`config.mk`:
```
export PLATFORM = ihp-sg13g2
export DESIGN_NAME = fp8_mul_operand_sequencer_flat
export DESIGN_NICKNAME = d
export VERILOG_FILES = /design/src/rtl/fp8_mul_operand_sequencer_if.sv /design/src/rtl/fp8_mul_operand_sequencer.sv /design/src/flat_wrapper.sv
export SDC_FILE = /design/constraint.sdc
export NUM_CORES = 1
export LEC_CHECK = 0
export BUFFER_PORTS_ARGS = -buffer_cell sg13g2_buf_2
export CAP_MARGIN = 25
export CORE_ASPECT_RATIO = 0.75
export CORE_MARGIN = 20
export CORE_UTILIZATION = 37
export DETAILED_ROUTE_END_ITERATION = 10
export PLACE_DENSITY_LB_ADDON = 0.1
export SETUP_SLACK_MARGIN = 0.2
export SYNTH_ARGS = -nofsm -noshare
export SYNTH_HDL_FRONTEND = slang
export SYNTH_SLANG_ARGS = --single-unit
```
`constraint.sdc`:
```
create_clock -name clk -period 1.1 [get_ports clk]
set_clock_uncertainty 0.1 [all_clocks]
set_input_delay 0.22 -clock clk [delete_from_list [all_inputs] [get_ports clk]]
set_output_delay 0.22 -clock clk [all_outputs]
set_load 0.005 [all_outputs]
```
`src/rtl/fp8_mul_operand_sequencer_if.sv`:
```
// Operand/product bus for the FP8 multiplier sequencer.
// master = producer/consumer side (also hosts the combinational multiplier),
// slave  = sequencer side.
interface fp8_mul_operand_sequencer_if #(
    parameter int DEPTH = 4
);
    localparam int CNT_W = $clog2(DEPTH) + 1;

    logic [7:0]       in_data;
    logic             in_valid;
    logic             in_ready;
    logic             pair_abort;
    logic [7:0]       mul_a;
    logic [7:0]       mul_b;
    logic [7:0]       mul_result;
    logic [7:0]       out_data;
    logic             out_valid;
    logic             out_ready;
    logic [CNT_W-1:0] count;
    logic             busy;

    modport master (
        output in_data, in_valid, pair_abort, mul_result, out_ready,
        input  in_ready, mul_a, mul_b, out_data, out_valid, count, busy
    );

    modport slave (
        input  in_data, in_valid, pair_abort, mul_result, out_ready,
        output in_ready, mul_a, mul_b, out_data, out_valid, count, busy
    );
endinterface

```
`src/rtl/fp8_mul_operand_sequencer.sv`:
```
// Collects A/B operand bytes from one stream, queues complete pairs, presents
// the head pair to an external combinational FP8 multiplier and registers the
// product into a valid/ready output stage.
//
// state  | meaning
// LOAD_A | waiting for operand A byte
// LOAD_B | A held in a_hold, waiting for operand B byte
module fp8_mul_operand_sequencer #(
    parameter int DEPTH = 4
) (
    input logic                        clk,
    input logic                        rst,
    fp8_mul_operand_sequencer_if.slave bus
);
    localparam int PTR_W = $clog2(DEPTH);
    localparam int CNT_W = PTR_W + 1;
    localparam logic [CNT_W-1:0] FULL = CNT_W'(DEPTH);

    typedef enum logic {
        LOAD_A = 1'b0,
        LOAD_B = 1'b1
    } state_t;

    state_t           state_q;
    state_t           state_d;
    logic [7:0]       a_hold;
    logic [15:0]      mem [DEPTH];
    logic [PTR_W-1:0] wr_ptr;
    logic [PTR_W-1:0] rd_ptr;
    logic [CNT_W-1:0] count_q;
    logic [7:0]       out_data_q;
    logic             out_valid_q;
    logic             in_ready_c;
    logic             accept;
    logic             a_load;
    logic             push;
    logic             pop;
    logic [15:0]      head;

    // Input acceptance and pair-assembly next state; abort wins over any byte.
    always_comb begin
        in_ready_c = !rst && !bus.pair_abort && (count_q != FULL);
        accept     = bus.in_valid && in_ready_c;
        state_d    = state_q;
        a_load     = 1'b0;
        push       = 1'b0;
        if (bus.pair_abort) begin
            state_d = LOAD_A;
        end else if (accept) begin
            case (state_q)
                LOAD_A: begin
                    a_load  = 1'b1;
                    state_d = LOAD_B;
                end
                LOAD_B: begin
                    push    = 1'b1;
                    state_d = LOAD_A;
                end
                default: state_d = LOAD_A;
            endcase
        end
    end

    // Pair FSM state and the held A operand.
    always_ff @(posedge clk or posedge rst) begin
        if (rst) begin
            state_q <= LOAD_A;
            a_hold  <= '0;
        end else begin
            state_q <= state_d;
            if (bus.pair_abort) begin
                a_hold <= '0;
            end else if (a_load) begin
                a_hold <= bus.in_data;
            end
        end
    end

    // Pair storage; contents are don't-care until counted, so no reset needed.
    always_ff @(posedge clk) begin
        if (push) begin
            mem[wr_ptr] <= {a_hold, bus.in_data};
        end
    end

    assign pop  = (count_q != '0) && (!out_valid_q || bus.out_ready);
    assign head = mem[rd_ptr];

    // FIFO pointers and occupancy; simultaneous push and pop leave count unchanged.
    always_ff @(posedge clk or posedge rst) begin
        if (rst) begin
            wr_ptr  <= '0;
            rd_ptr  <= '0;
            count_q <= '0;
        end else begin
            if (push) begin
                wr_ptr <= wr_ptr + PTR_W'(1);
            end
            if (pop) begin
                rd_ptr <= rd_ptr + PTR_W'(1);
            end
            count_q <= count_q + CNT_W'(push) - CNT_W'(pop);
        end
    end

    // Output register: capture the product of the head pair when the stage is free.
    always_ff @(posedge clk or posedge rst) begin
        if (rst) begin
            out_data_q  <= '0;
            out_valid_q <= 1'b0;
        end else if (pop) begin
            out_data_q  <= bus.mul_result;
            out_valid_q <= 1'b1;
        end else if (out_valid_q && bus.out_ready) begin
            out_valid_q <= 1'b0;
        end
    end

    assign bus.in_ready  = in_ready_c;
    assign bus.mul_a     = (count_q != '0) ? head[15:8] : 8'h00;
    assign bus.mul_b     = (count_q != '0) ? head[7:0]  : 8'h00;
    assign bus.out_data  = out_data_q;
    assign bus.out_valid = out_valid_q;
    assign bus.count     = count_q;
    assign bus.busy      = (count_q != '0) || out_valid_q || (state_q == LOAD_B);
endmodule

```
`src/flat_wrapper.sv`:
```
// flat-port wrapper written by rule: the top's interface ports become plain ports
module fp8_mul_operand_sequencer_flat 
#(
    parameter int DEPTH = 4
)
  (clk, rst, bus_in_data, bus_in_valid, bus_pair_abort, bus_mul_result, bus_out_ready, bus_in_ready, bus_mul_a, bus_mul_b, bus_out_data, bus_out_valid, bus_count, bus_busy);
  fp8_mul_operand_sequencer_if #(.DEPTH(DEPTH)) bus_i ();
  input logic clk;
  input logic rst;
  input wire logic [$bits(bus_i.in_data)-1:0] bus_in_data;
  input wire logic [$bits(bus_i.in_valid)-1:0] bus_in_valid;
  input wire logic [$bits(bus_i.pair_abort)-1:0] bus_pair_abort;
  input wire logic [$bits(bus_i.mul_result)-1:0] bus_mul_result;
  input wire logic [$bits(bus_i.out_ready)-1:0] bus_out_ready;
  output wire logic [$bits(bus_i.in_ready)-1:0] bus_in_ready;
  output wire logic [$bits(bus_i.mul_a)-1:0] bus_mul_a;
  output wire logic [$bits(bus_i.mul_b)-1:0] bus_mul_b;
  output wire logic [$bits(bus_i.out_data)-1:0] bus_out_data;
  output wire logic [$bits(bus_i.out_valid)-1:0] bus_out_valid;
  output wire logic [$bits(bus_i.count)-1:0] bus_count;
  output wire logic [$bits(bus_i.busy)-1:0] bus_busy;
  assign bus_i.in_data = bus_in_data;
  assign bus_i.in_valid = bus_in_valid;
  assign bus_i.pair_abort = bus_pair_abort;
  assign bus_i.mul_result = bus_mul_result;
  assign bus_i.out_ready = bus_out_ready;
  assign bus_in_ready = bus_i.in_ready;
  assign bus_mul_a = bus_i.mul_a;
  assign bus_mul_b = bus_i.mul_b;
  assign bus_out_data = bus_i.out_data;
  assign bus_out_valid = bus_i.out_valid;
  assign bus_count = bus_i.count;
  assign bus_busy = bus_i.busy;
  fp8_mul_operand_sequencer #(.DEPTH(DEPTH)) u_core (.clk(clk), .rst(rst), .bus(bus_i));
endmodule
```
# After elaboration in Yosys (flattened, before gate mapping)

Memories as Yosys holds them, arrays and structs flattened.
Cells that the tools add are included.

Add/sub/neg operators: 4
Bitwise gates (word level): 1
Reduce and logical (&&, ||, !) cells: 15
Equality and inequality tests: 1
Muxes and demuxes: 17

Operators by type and width:

| operator                                      | count |
|---|---|
| two-way mux 8 bit                             | 4 |
| two-way mux 1 bit                             | 12 |
| nonzero test 2 bit                            | 3 |
| logical AND 1 bit                             | 5 |
| adder 2 x 1 -> 2 bit (second input constant)  | 2 |
| adder 3 x 1 -> 3 bit                          | 1 |
| logical NOT 1 bit                             | 3 |
| logical OR 1 bit                              | 3 |
| inequality test 3 bit (second input constant) | 1 |
| nonzero test 3 bit                            | 1 |
| subtractor 3 x 1 -> 3 bit                     | 1 |
| case mux 1 bit (2 select lines)               | 1 |
| inverter 1 bit                                | 1 |

Memories kept: 1
Logic and storage cells: 46
Bits in registers: 25
Output and inout bits: 30
Bits in writable memories: 64

Memory list:

| memory     | depth | width | rd ports | clocked after Yosys merged registers in | wr ports | line                            | RTL |
|---|---|---|---|---|---|---|---|
| u_core.mem | 4     | 16    | 1        | 0                                       | 1        | fp8_mul_operand_sequencer.sv:27 | `logic [15:0] mem [DEPTH];` |

# Logic depth before layout (Yosys ltp)

Gate-level depths: netlist (run 1).

Depth in word-level cells: 8
Mapped depth: 7
Gate-level depth less buffers: 4

# Worst setup path after synthesis (run 1)

OpenSTA, ideal clock, no wires.

Path kind: reg-to-output
Start: reg u_core.rd_ptr[0]
End: out bus_mul_a[0]
Buffers on the path: 2
Cell stages (with the launch flop): 5
Arrival time: 862 ps
Setup slack: -82 ps
Data required time: 780 ps
Path through: dfrbpq_1 buf_4 buf_2 mux4_1 nor2b_1

Cells in the longest elaborated chain, start to end: 2

Ends and longest elaborated chain:

| item                     | line                             | RTL |
|---|---|---|
| start, declared          | fp8_mul_operand_sequencer.sv:29  | `logic [PTR_W-1:0] rd_ptr;` |
| start signal, assigned   | fp8_mul_operand_sequencer.sv:100 | `rd_ptr <= rd_ptr + PTR_W'(1);` |
| memory read (4 x 16 bit) | n/a                              |  |
| two-way mux 8 bit        | fp8_mul_operand_sequencer.sv:120 | `assign bus.mul_a = (count_q != '0) ? head[15:8] : 8'h00;` |
| end, declared            | flat_wrapper.sv:16               | `output wire logic [$bits(bus_i.mul_a)-1:0] bus_mul_a;` |

No other way between the ends.

# Worst setup path in the final report (run 1)

Ends and elaborated chain as after synthesis.

==> metrics.txt, run 1 <==
synthesized instance count=279; fin nets=499; Boundary Pins=51; clock slew at reported path FFs=0.03 ns; Avg Cell Area, Syn=26.8 µm²; Crit path largest cell delay=0.22 ns; Vias=2625; Fmax achieved=0.728 GHz; Post-DP HPWL=9670 µm; TritonCTS sink count=89; drt via density=5.35; GRT Util Overall=5.82%; cts bufs inserted=17; CP Class=reg2out; RSZ-0062 raised after global routing=true; placement-stage cell area=0.00881 mm²; vias in the first global route=2975; final setup vio count=94; most frequent cells after synthesis=89 x dfrbpq_1, 69 x mux2_1, 25 x nor2b_1; Post-Route WL=13800 µm; status=finished with violations; clk root buf=buf_8; worst hold path type=in2reg; Detailed Route Iter0 Violations=90; TritonCTS clock tree=done; Primary FF master, synth=dfrbpq_1; Seq/Total Area, Yosys=58.4%; minimum clock period=1.37 ns; Layout fillers=995; CP startpoint=u_core.rd_ptr[0]; Worst Hold Launch=bus_mul_result[6]; R2R Setup Slk=-0.21 ns; CP max-delay cell=mux4_1; delay-heaviest family, CP=buffers and inverters; worst r2r src=u_core.bus.count[0]; Setup WS post-layout=-0.274 ns; Critical Path Source Type=flip-flop; count of final hold-check violations=0; failing checks=max-fanout violations, negative setup slack; CTS max path bufs=2; most common cell in the netlist=dfrbpq_1; routability cong.=0.497; htree depth=4; Slew @ Worst Pin=0.173 ns; data required time of the worst path=0.78 ns; crit-path max FO=7; max-fanout violation count=1; Crit. End Element=output pin; Worst EP arrival=1.05 ns; die height=163 µm; final worst path period share=125%; Initial Util=38.9%; die area=0.0333 mm²; Yosys reg bits=89; Final Cell Area=0.0105 mm²; Die X-Extent=204 µm; Buf+Inv Stages, Crit Path=3; Post-Syn Area=0.00747 mm²; Area growth syn-to-layout=40.6%; leakage power=635 nW; pre-CTS WS=-0.226 ns; Most Frequent Cell on Critical Path=buf_16; tap cell count=0; Metal2 wire length=7100 µm; PD cells=1080 mW/mm²; first-pass GRT wire length=21000 µm; critical path cell sequence=buf_16 > buf_16 > mux4_1 > nor2b_2 > buf_2; maximum VDD drop=0.0314 V; max-cap viol count=0; Slew HR=93.1%; Metal4 routed WL=36 µm; 1st-pass router iterations=4; Non-Filler Instances=491; Slew Limit Fails=0; overflow left after global routing=0; Yosys top cell area share=58.4%; drt wl/cell=28.1 µm; post-layout util=54.7%; top area cells in the synthesized netlist=dfrbpq_1 58%, mux2_1 17%, mux4_1 8.2%; PortBufs=50; ANT cells=0; Yosys cell types=30; share of cells above drive strength 1=31.8%; DR WL Metal3=6670 µm; largest net degree at the start of global routing=17; Core ar.=0.0192 mm²; Ys Warns=1; Clock Latency Late Sink=0.30 ns; drt drc=0; row count=31; initial antenna violation count=0; Final Power=11.4 mW; top cell type by total area after synthesis=dfrbpq_1; antenna viol nets, final=0; placed cell count=418
-- power breakdown --
| part | total, mW | internal [mW] | switching [mW] |
|---|---|---|---|
| registers | 5.15 | 4.98 | 0.168 |
| clock network | 3.33 | 2.28 | 1.06 |
| logic | 2.87 | 1.92 | 0.951 |
-- worst paths after layout --
check / endpoint / depth (start not counted)
min in group asynchronous: u_core.bus.count[1] / 3
setup reg to reg: u_core.mem[1][9] / 10
max in group asynchronous: u_core.a_hold[6] / 4
hold / removal: u_core.bus.out_data[6] / 2
hold reg to reg: u_core.wr_ptr[0] / 1
setup / recovery: bus_mul_a[0] / 5
-- placed cells by master, fill, tap and decap left out, types with 12 or more instances in the layout --
| master | instances |
|---|---|
| buf_1 | 42 |
| buf_16 | 28 |
| buf_2 | 59 |
| buf_8 | 18 |
| dfrbpq_1 | 84 |
| mux2_1 | 69 |
| mux2_2 | 12 |
| mux4_1 | 16 |
| nor2b_2 | 15 |
| tiehi | 64 |
-- layout make-up --
cell class / instances / area [µm²] / area share (%)
clock buffer: 25 / 807 / 7.69
clock inverter: 7 / 38.1 / 0.363
inverter: 6 / 36.3 / 0.346
multi-input combinational: 166 / 2870 / 27.4
sequential: 89 / 4370 / 41.6
tie: 64 / 464 / 4.42
timing repair buffer: 134 / 1910 / 18.2
-- logic make-up after synthesis --
kind of cell	share of synthesized area, %
xor gates and xnor gates	0.972
other	0.0972
buffers and inverters	4.32
DFF	58.4
and+or+nand+nor	7.05
muxes	28.1
AOI/OAI and AO/OA	1.04
-- what timing repair did --
action | CTS | global route
pin swaps | 8 | 7
hold buffers | 6 | 0
setup buffers | 26 | 9
endpoints found under the hold margin | 6 | 0
resized for setup | 43 | 20
endpoints found under the setup margin | 116 | 118
-- layer usage --
layer / part of all wire [%] / track usage (%) / vias up
Metal5: 0 / 0 / -
Metal2: 51 / 13.4 / 1176
Metal3: 48 / 10.2 / 18
Metal4: 0.26 / 0 / 0
Metal1: - / - / 1431
-- through the flow --
stage / hold WS, ns / TNS [ns]
floorplan: 0.160 / -0.962
global placement: 0.173 / -8.34
detailed placement: 0.175 / -7.85
CTS: 0.000842 / -8.43
global route: 0.00266 / -22.63
finish: 0.0181 / -15.69
-- flip-flops by register name (all words and copies together) (netlist names) --
signal                cells
u_core.wr_ptr             2
u_core.state_q            1
u_core.rd_ptr             2
u_core.bus.out_valid      1
u_core.mem               64
u_core.bus.out_data       8
u_core.a_hold             8
u_core.bus.count          3
(Power assumes the default switching activity.)
==> run 2: changes to the inputs <==
==> constraint.sdc (replaced) <==
create_clock -name clk -period 1.6 [get_ports clk]
set_clock_uncertainty 0.1 [all_clocks]
set_input_delay 0.32 -clock clk [delete_from_list [all_inputs] [get_ports clk]]
set_output_delay 0.32 -clock clk [all_outputs]
set_load 0.005 [all_outputs]
==> run 2 against run 1 <==
Against the previous run: the run ends with max-fanout violations unresolved; global-route usage is 0.35 points lower; worst hold slack better by 0.057 ns; worst setup slack improved by 0.38 ns; sequential share of layout area increased by 5.1 points; critical path type unchanged; highest routed layer unchanged.
==> metrics.txt, run 2 (synthesis results as in run 1) <==
Boundary Pins=51 (unchanged); switch share=18.6% (was 19.2%); Post-DP HPWL=9760 µm (was 9670 µm); Detailed Route Iter0 Violations=84 (was 90); switching pwr=1.34 mW (was 2.18 mW); first-pass GRT wire length=19800 µm (was 21000 µm); CTS max path bufs=2 (unchanged); 1st-pass router iterations=5 (was 4); Vias=2448 (was 2625); critical path cell sequence=buf_8 > mux4_1 > nor2b_1 > buf_2 (was buf_16 > buf_16 > mux4_1 > nor2b_2 > buf_2); row count=31 (unchanged); Clock Latency Late Sink=0.30 ns (about the same); Post-Route WL=12900 µm (was 13800 µm); minimum clock period=1.50 ns; Crit path largest cell delay=0.25 ns (was 0.22 ns); RSZ-0062 raised after global routing=true (unchanged); drt drc=0 (unchanged); TritonCTS sink count=89 (unchanged); ANT cells=0 (unchanged); max-fanout violation count=1 (unchanged); Slew HR=88.9% (was 93.1%); Biggest register=u_core.mem (unchanged); share of cells above drive strength 1=25.8% (was 31.8%); largest net degree at the start of global routing=17 (unchanged); Largest register FFs=64 (unchanged); fin nets=454 (was 499); Hold Buf Count CTS=0 (was 6); drt wl/cell=29.6 µm (was 28.1 µm); Crit. End Element=output pin (unchanged); clk root buf=buf_8 (unchanged); TritonCTS clock tree=done (unchanged); crit-path max FO=6 (was 7); htree depth=4 (unchanged); commonest cells after routing, fill and taps aside=84 x dfrbpq_1, 69 x mux2_1, 64 x tiehi, 60 x buf_2, 20 x nor2b_1 (was 84 x dfrbpq_1, 69 x mux2_1, 64 x tiehi, 59 x buf_2, 42 x buf_1); Final Power=7.21 mW (was 11.4 mW); PortBufs=50 (unchanged); die height=163 µm (unchanged); data required time of the worst path=1.18 ns (was 0.78 ns); Slew @ Worst Pin=0.277 ns (was 0.173 ns); Critical Path Source Type=flip-flop (unchanged); cts bufs inserted=17 (unchanged); Fmax achieved=0.667 GHz; Core ar.=0.0192 mm² (unchanged); worst hold path type=in2reg (unchanged); maximum VDD drop=0.00546 V (was 0.0314 V); Initial Util=38.9% (unchanged); Worst EP arrival=1.08 ns (was 1.05 ns); post-layout util=48.8% (was 54.7%); setup tns final=0 ns (was -15.69 ns); status=finished with violations (unchanged); final setup vio count=0 (was 94); failing checks=max-fanout violations (was max-fanout violations, negative setup slack); antenna viol nets, final=0 (unchanged); CP Class=reg2out (unchanged); tap cell count=0 (unchanged); Slew Limit Fails=0 (unchanged); sequential power share=49.5% (was 45.3%); Die X-Extent=204 µm (unchanged); clock slew at reported path FFs=0.03 ns (about the same); Logic pwr share=20.1% (was 25.3%); initial antenna violation count=0 (unchanged); Non-Filler Instances=438 (was 491); placed cell count=403 (was 418); most common cell after layout, fill and taps aside=dfrbpq_1 (unchanged); vias in the first global route=2732 (was 2975); Area growth syn-to-layout=25.3% (was 40.6%); Clk pwr share=30.5% (was 29.4%); routability cong.=0.492 (was 0.497); overflow left after global routing=0 (unchanged); count of final hold-check violations=0 (unchanged); drt via density=5.59 (was 5.35); CP max-delay cell=dfrbpq_2 (was mux4_1); final worst path period share=93.7%; max-cap viol count=0 (unchanged); die area=0.0333 mm² (unchanged); P_int=5.87 mW (was 9.18 mW); GRT Util Overall=5.47% (was 5.82%); leakage power=679 nW (was 635 nW); PD cells=771 mW/mm² (was 1080 mW/mm²)
==> run 2: changes by cell type in the layout (fill, tap and decap cells not counted), moves of 2 or more <==
cell / change
nor3_2: -2
buf_1: -24
nor2b_1: +10
nor3_1: +2
dlygate4sd3_1: -6
buf_8: -13
buf_16: -11
nor2b_2: -10
inv_2: -2
nand2_1: +3
inv_1: +2
nand2_2: -3
==> run 2: routing by layer <==
metal	wire [µm]	vias to the layer above	share of wire (%)	GRT usage [%]
Metal3	6620	15	51	10.0
Metal2	6280	1095	48	12.1
Metal1	-	1338	-	-
Metal5	0	-	0	0
Metal4	46	0	0.36	0
==> run 2: worst max-delay path, delay by kind of cell (launching register included) <==
kind                   cells  cell delay, ns
buffers and inverters      2            0.21
and+or+nand+nor            1            0.08
DFF                        1            0.25
muxes                      1            0.24
==> run 2: path summary, 6_finish.rpt <==
kind,from,to,slack (ns),cells past startpoint
min,bus_pair_abort,u_core.state_q,0.08,2
min in group asynchronous,rst,u_core.wr_ptr[1],0.35,2
max,u_core.rd_ptr[0],bus_mul_a[3],0.10,4
max in group asynchronous,rst,u_core.bus.out_data[1],0.76,3
max reg2reg,u_core.bus.count[1],u_core.mem[3][4],0.29,6
min reg2reg,u_core.wr_ptr[0],u_core.wr_ptr[0],0.19,1
==> run 2: layout make-up <==
| type | count | area, µm² |
|---|---|---|
| Sequential cell | 89 | 4370 |
| Inverter | 6 | 32.7 |
| Clock buffer | 17 | 749 |
| Timing Repair Buffer | 89 | 902 |
| Clock inverter | 7 | 38.1 |
| Multi-Input combinational cell | 166 | 2800 |
| Fill cell | 1057 | 9820 |
| Tie cell | 64 | 464 |
==> run 2: repair_timing <==
action                                  in CTS  in global routing
resized for setup                           14                 10
setup buffers                                2                  9
endpoints found under the setup margin      17                 66
pin swaps                                    1                  3
==> run 2: power groups by stage <==
| stage | sequential (mW) | combinational (mW) | clock, mW |
|---|---|---|---|
| 2_1_floorplan | 3.53 | 0.958 | 0 |
| 3_3_place_gp | 3.59 | 1.32 | 0 |
| 3_5_place_dp | 3.60 | 1.32 | 0 |
| 4_1_cts | 3.58 | 1.41 | 2.24 |
| 5_1_grt | 3.60 | 1.55 | 2.31 |
| 6_report | 3.57 | 1.45 | 2.20 |
==> run 2: stage by stage <==
step | instance area [µm²] | hold slack, ns | setup slack [ns]
after floorplan | 7930 | 0.160 | 0.318
after global placement | 8370 | 0.176 | 0.0318
after detailed placement | 8370 | 0.176 | 0.0204
after CTS | 9240 | 0.0567 | 0.0548
after global routing | 9360 | 0.0609 | 0.0163
final | 9360 | 0.0755 | 0.101
==> run 3: changes to the inputs <==
--- a/config.mk
+++ b/config.mk
@@ -5,6 +5,7 @@
 export SDC_FILE = /design/constraint.sdc
 export NUM_CORES = 1
 export LEC_CHECK = 0
+export ABC_AREA = 1
 export BUFFER_PORTS_ARGS = -buffer_cell sg13g2_buf_2
 export CAP_MARGIN = 25
 export CORE_ASPECT_RATIO = 0.75
==> run 3 against run 2 <==
Against the previous run: the run still ends with max-fanout violations unresolved; largest power group unchanged; clock power about the same; total power up 18%; utilization up 4.4 points; first-iteration DRC count up 54%; wire length up 14%; worst setup slack better by 0.028 ns; sequential power up 5.9%; global-route usage up 0.66 points.
==> metrics.txt, run 3 <==
maximum VDD drop=0.0171 V (was 0.00546 V); ANT cells=0 (unchanged); Worst Reg2Reg Path Length in Cells=10 (was 6); Non-Filler Instances=637 (was 438); Seq/Total Area, Yosys=58.4% (about the same); routability cong.=0.481 (was 0.492); xor/xnor share of the synthesized area=1.56% (was 0.972%); row count=31 (unchanged); Slew HR=90.9% (was 88.9%); top cell type by total area after synthesis=dfrbpq_1 (unchanged); hold depth=3 (was 2); Biggest register=u_core.mem (unchanged); setup tns final=0 ns (unchanged); minimum clock period=1.47 ns (was 1.50 ns); Slew Limit Fails=0 (unchanged); initial antenna violation count=0 (unchanged); largest net degree at the start of global routing=17 (unchanged); switch share=23.6% (was 18.6%); Most Frequent Cell on Critical Path=buf_16; Yosys reg bits=89 (unchanged); TritonCTS sink count=89 (unchanged); cts bufs inserted=17 (unchanged); CP Class=reg2out (unchanged); Hold EP=u_core.a_hold[5] (was u_core.state_q); Worst Hold Launch=bus_in_data[5] (was bus_pair_abort); Post-DP HPWL=10600 µm (was 9760 µm); GRT Util Overall=6.13% (was 5.47%); Post-Route WL=14700 µm (was 12900 µm); compound-cell area share of the yosys netlist=14.6% (was 1.04%); Crit path largest cell delay=0.21 ns (was 0.25 ns); most common cell after layout, fill and taps aside=o21ai_1 (was dfrbpq_1); simple-gate share of the synthesized area=16.7% (was 7.05%); Logic pwr share=29.7% (was 20.1%); largest family of logic cells by synthesized area=simple AND/OR/NAND/NOR gates (was multiplexers); critical path cell sequence=inv_4 > buf_16 > buf_16 > buf_1 > a21oi_2 > o21ai_1 > a21oi_1 > buf_2 (was buf_8 > mux4_1 > nor2b_1 > buf_2); clk root buf=buf_8 (unchanged); Hold Buf Count CTS=0 (unchanged); commonest cells after routing, fill and taps aside=88 x o21ai_1, 84 x dfrbpq_1, 83 x nand2_1, 66 x buf_2, 64 x tiehi (was 84 x dfrbpq_1, 69 x mux2_1, 64 x tiehi, 60 x buf_2, 20 x nor2b_1); PortBufs=50 (unchanged); overflow left after global routing=0 (unchanged); vias in the first global route=3571 (was 2732); CP max-delay cell=dfrbpq_2 (unchanged); share of cells above drive strength 1=23.2% (was 25.8%); R2R Setup Slk=0.24 ns (was 0.29 ns); drt drc=0 (unchanged); drt via density=5.28 (was 5.59); Yosys cell types=24 (was 30); Initial Util=38.9% (about the same); status=finished with violations (unchanged); worst r2r src=u_core.bus.count[0] (was u_core.bus.count[1]); drt wl/cell=23.1 µm (was 29.6 µm); synthesized instance count=447 (was 279); final setup vio count=0 (unchanged); clock slew at reported path FFs=0.03 ns (about the same); Yosys top cell area share=58.4% (about the same); Crit. End Element=output pin (unchanged); max-fanout violation count=1 (unchanged); 1st-pass router iterations=4 (was 5); die area=0.0332 mm² (was 0.0333 mm²); PD cells=833 mW/mm² (was 771 mW/mm²); Fmax achieved=0.680 GHz (was 0.667 GHz); max-cap viol count=0 (unchanged); crit-path max FO=8 (was 6); antenna viol nets, final=0 (unchanged); die height=163 µm (about the same); Largest register FFs=64 (unchanged); failing checks=max-fanout violations (unchanged); Die X-Extent=204 µm (about the same); data required time of the worst path=1.18 ns (about the same); TritonCTS clock tree=done (unchanged); Area growth syn-to-layout=36.7% (was 25.3%); RR Endpoint=u_core.mem[2][13] (was u_core.mem[3][4]); fin nets=653 (was 454); Post-Syn Area=0.00746 mm² (was 0.00747 mm²); Ys Warns=1 (unchanged); first-pass GRT wire length=23000 µm (was 19800 µm); placed cell count=582 (was 403); Detailed Route Iter0 Violations=129 (was 84); Clock Latency Late Sink=0.29 ns (was 0.30 ns); switching pwr=2.01 mW (was 1.34 mW); sequential power share=44.5% (was 49.5%); tap cell count=0 (unchanged); Avg Cell Area, Syn=16.7 µm² (was 26.8 µm²); Hold Slack=0.106 ns (was 0.0755 ns); CTS max path bufs=2 (unchanged); Boundary Pins=51 (unchanged); leakage power=632 nW (was 679 nW); Core ar.=0.0192 mm² (unchanged); RSZ-0062 raised after global routing=true (unchanged); Critical Path Source Type=flip-flop (unchanged); Worst EP arrival=1.05 ns (was 1.08 ns); Primary FF master, synth=dfrbpq_1 (unchanged); Slew @ Worst Pin=0.229 ns (was 0.277 ns); most frequent cells after synthesis=89 x dfrbpq_1, 88 x o21ai_1, 83 x nand2_1 (was 89 x dfrbpq_1, 69 x mux2_1, 25 x nor2b_1); count of final hold-check violations=0 (unchanged); worst hold path type=in2reg (unchanged); top area cells in the synthesized netlist=dfrbpq_1 58%, o21ai_1 11%, nand2_1 8.1% (was dfrbpq_1 58%, mux2_1 17%, mux4_1 8.2%); most common cell in the netlist=dfrbpq_1 (unchanged); Vias=3361 (was 2448); final worst path period share=91.9% (was 93.7%); htree depth=4 (unchanged); Clk pwr share=25.8% (was 30.5%); P_int=6.49 mW (was 5.87 mW); post-synthesis mux area share=1.95% (was 28.1%)
[run 3: worst max path at each step]
stage	from	depth (start not counted)	end	slack, ns
6_report	u_core.rd_ptr[0]	8	bus_mul_a[1]	0.13
3_3_place_gp	bus_pair_abort	7	u_core.mem[3][10]	0.08
4_1_cts	u_core.bus.count[1]	6	bus_busy	0.13
3_5_place_dp	bus_pair_abort	7	u_core.mem[3][10]	0.03
2_1_floorplan	bus_pair_abort	6	u_core.mem[1][0]	0.31
5_1_grt	u_core.rd_ptr[0]	7	bus_mul_b[4]	0.07
[run 3: timing repair]
action,in CTS,in global routing
gates resized for setup,80,32
setup buffers,12,19
setup endpoints to repair,30,70
pin swaps,17,16
gates cloned,0,0
[run 3: per-stage QoR]
step | total power, mW | area (µm²) | utilization (%) | worst slack [ns]
final | 8.50 | 10200 | 53.2 | 0.129
after global routing | 8.91 | 10200 | 53.2 | 0.0675
after CTS | 8.41 | 9860 | 51.4 | 0.131
after detailed placement | 5.54 | 8500 | 44.3 | 0.0328
after global placement | 5.52 | 8500 | 44.3 | 0.0843
after floorplan | 4.78 | 7920 | - | 0.314
[run 3: layout make-up]
type / instances / area [µm²]
Clock inverter: 7 / 38.1
Multi-Input combinational cell: 288 / 2710
Inverter: 45 / 267
Timing Repair Buffer: 127 / 1600
Tie cell: 64 / 464
Clock buffer: 17 / 749
Sequential cell: 89 / 4370
Fill cell: 1085 / 8980
[run 3: kinds of logic after synthesis]
group / Yosys count
buffers and inverters: 69
muxes: 8
other: 1
and+or+nand+nor: 152
AOI/OAI and AO/OA: 120
xor gates and xnor gates: 8
DFF: 89
[run 3: critical path: cells and delay by family, from the launching register on]
kind / cells / cell delay [ns]
buf+inv: 5 / 0.36
flops: 1 / 0.21
compound gates: 3 / 0.19
[run 3: power by group through the flow]
stage,Clock [mW],Combinational (mW),Sequential (mW)
after global placement,0,1.73,3.79
after detailed placement,0,1.74,3.80
after global routing,2.31,2.78,3.81
after CTS,2.24,2.39,3.78
after floorplan,0,1.02,3.76
final,2.20,2.52,3.78
[run 3: routing by layer]
layer   global-route usage [%]  routed length [µm]  vias up
Metal1                       -                   -     1833
Metal2                    14.3                7530     1480
Metal3                    10.7                6860       46
Metal4                       0                 299        2
Metal5                       0                   4        -
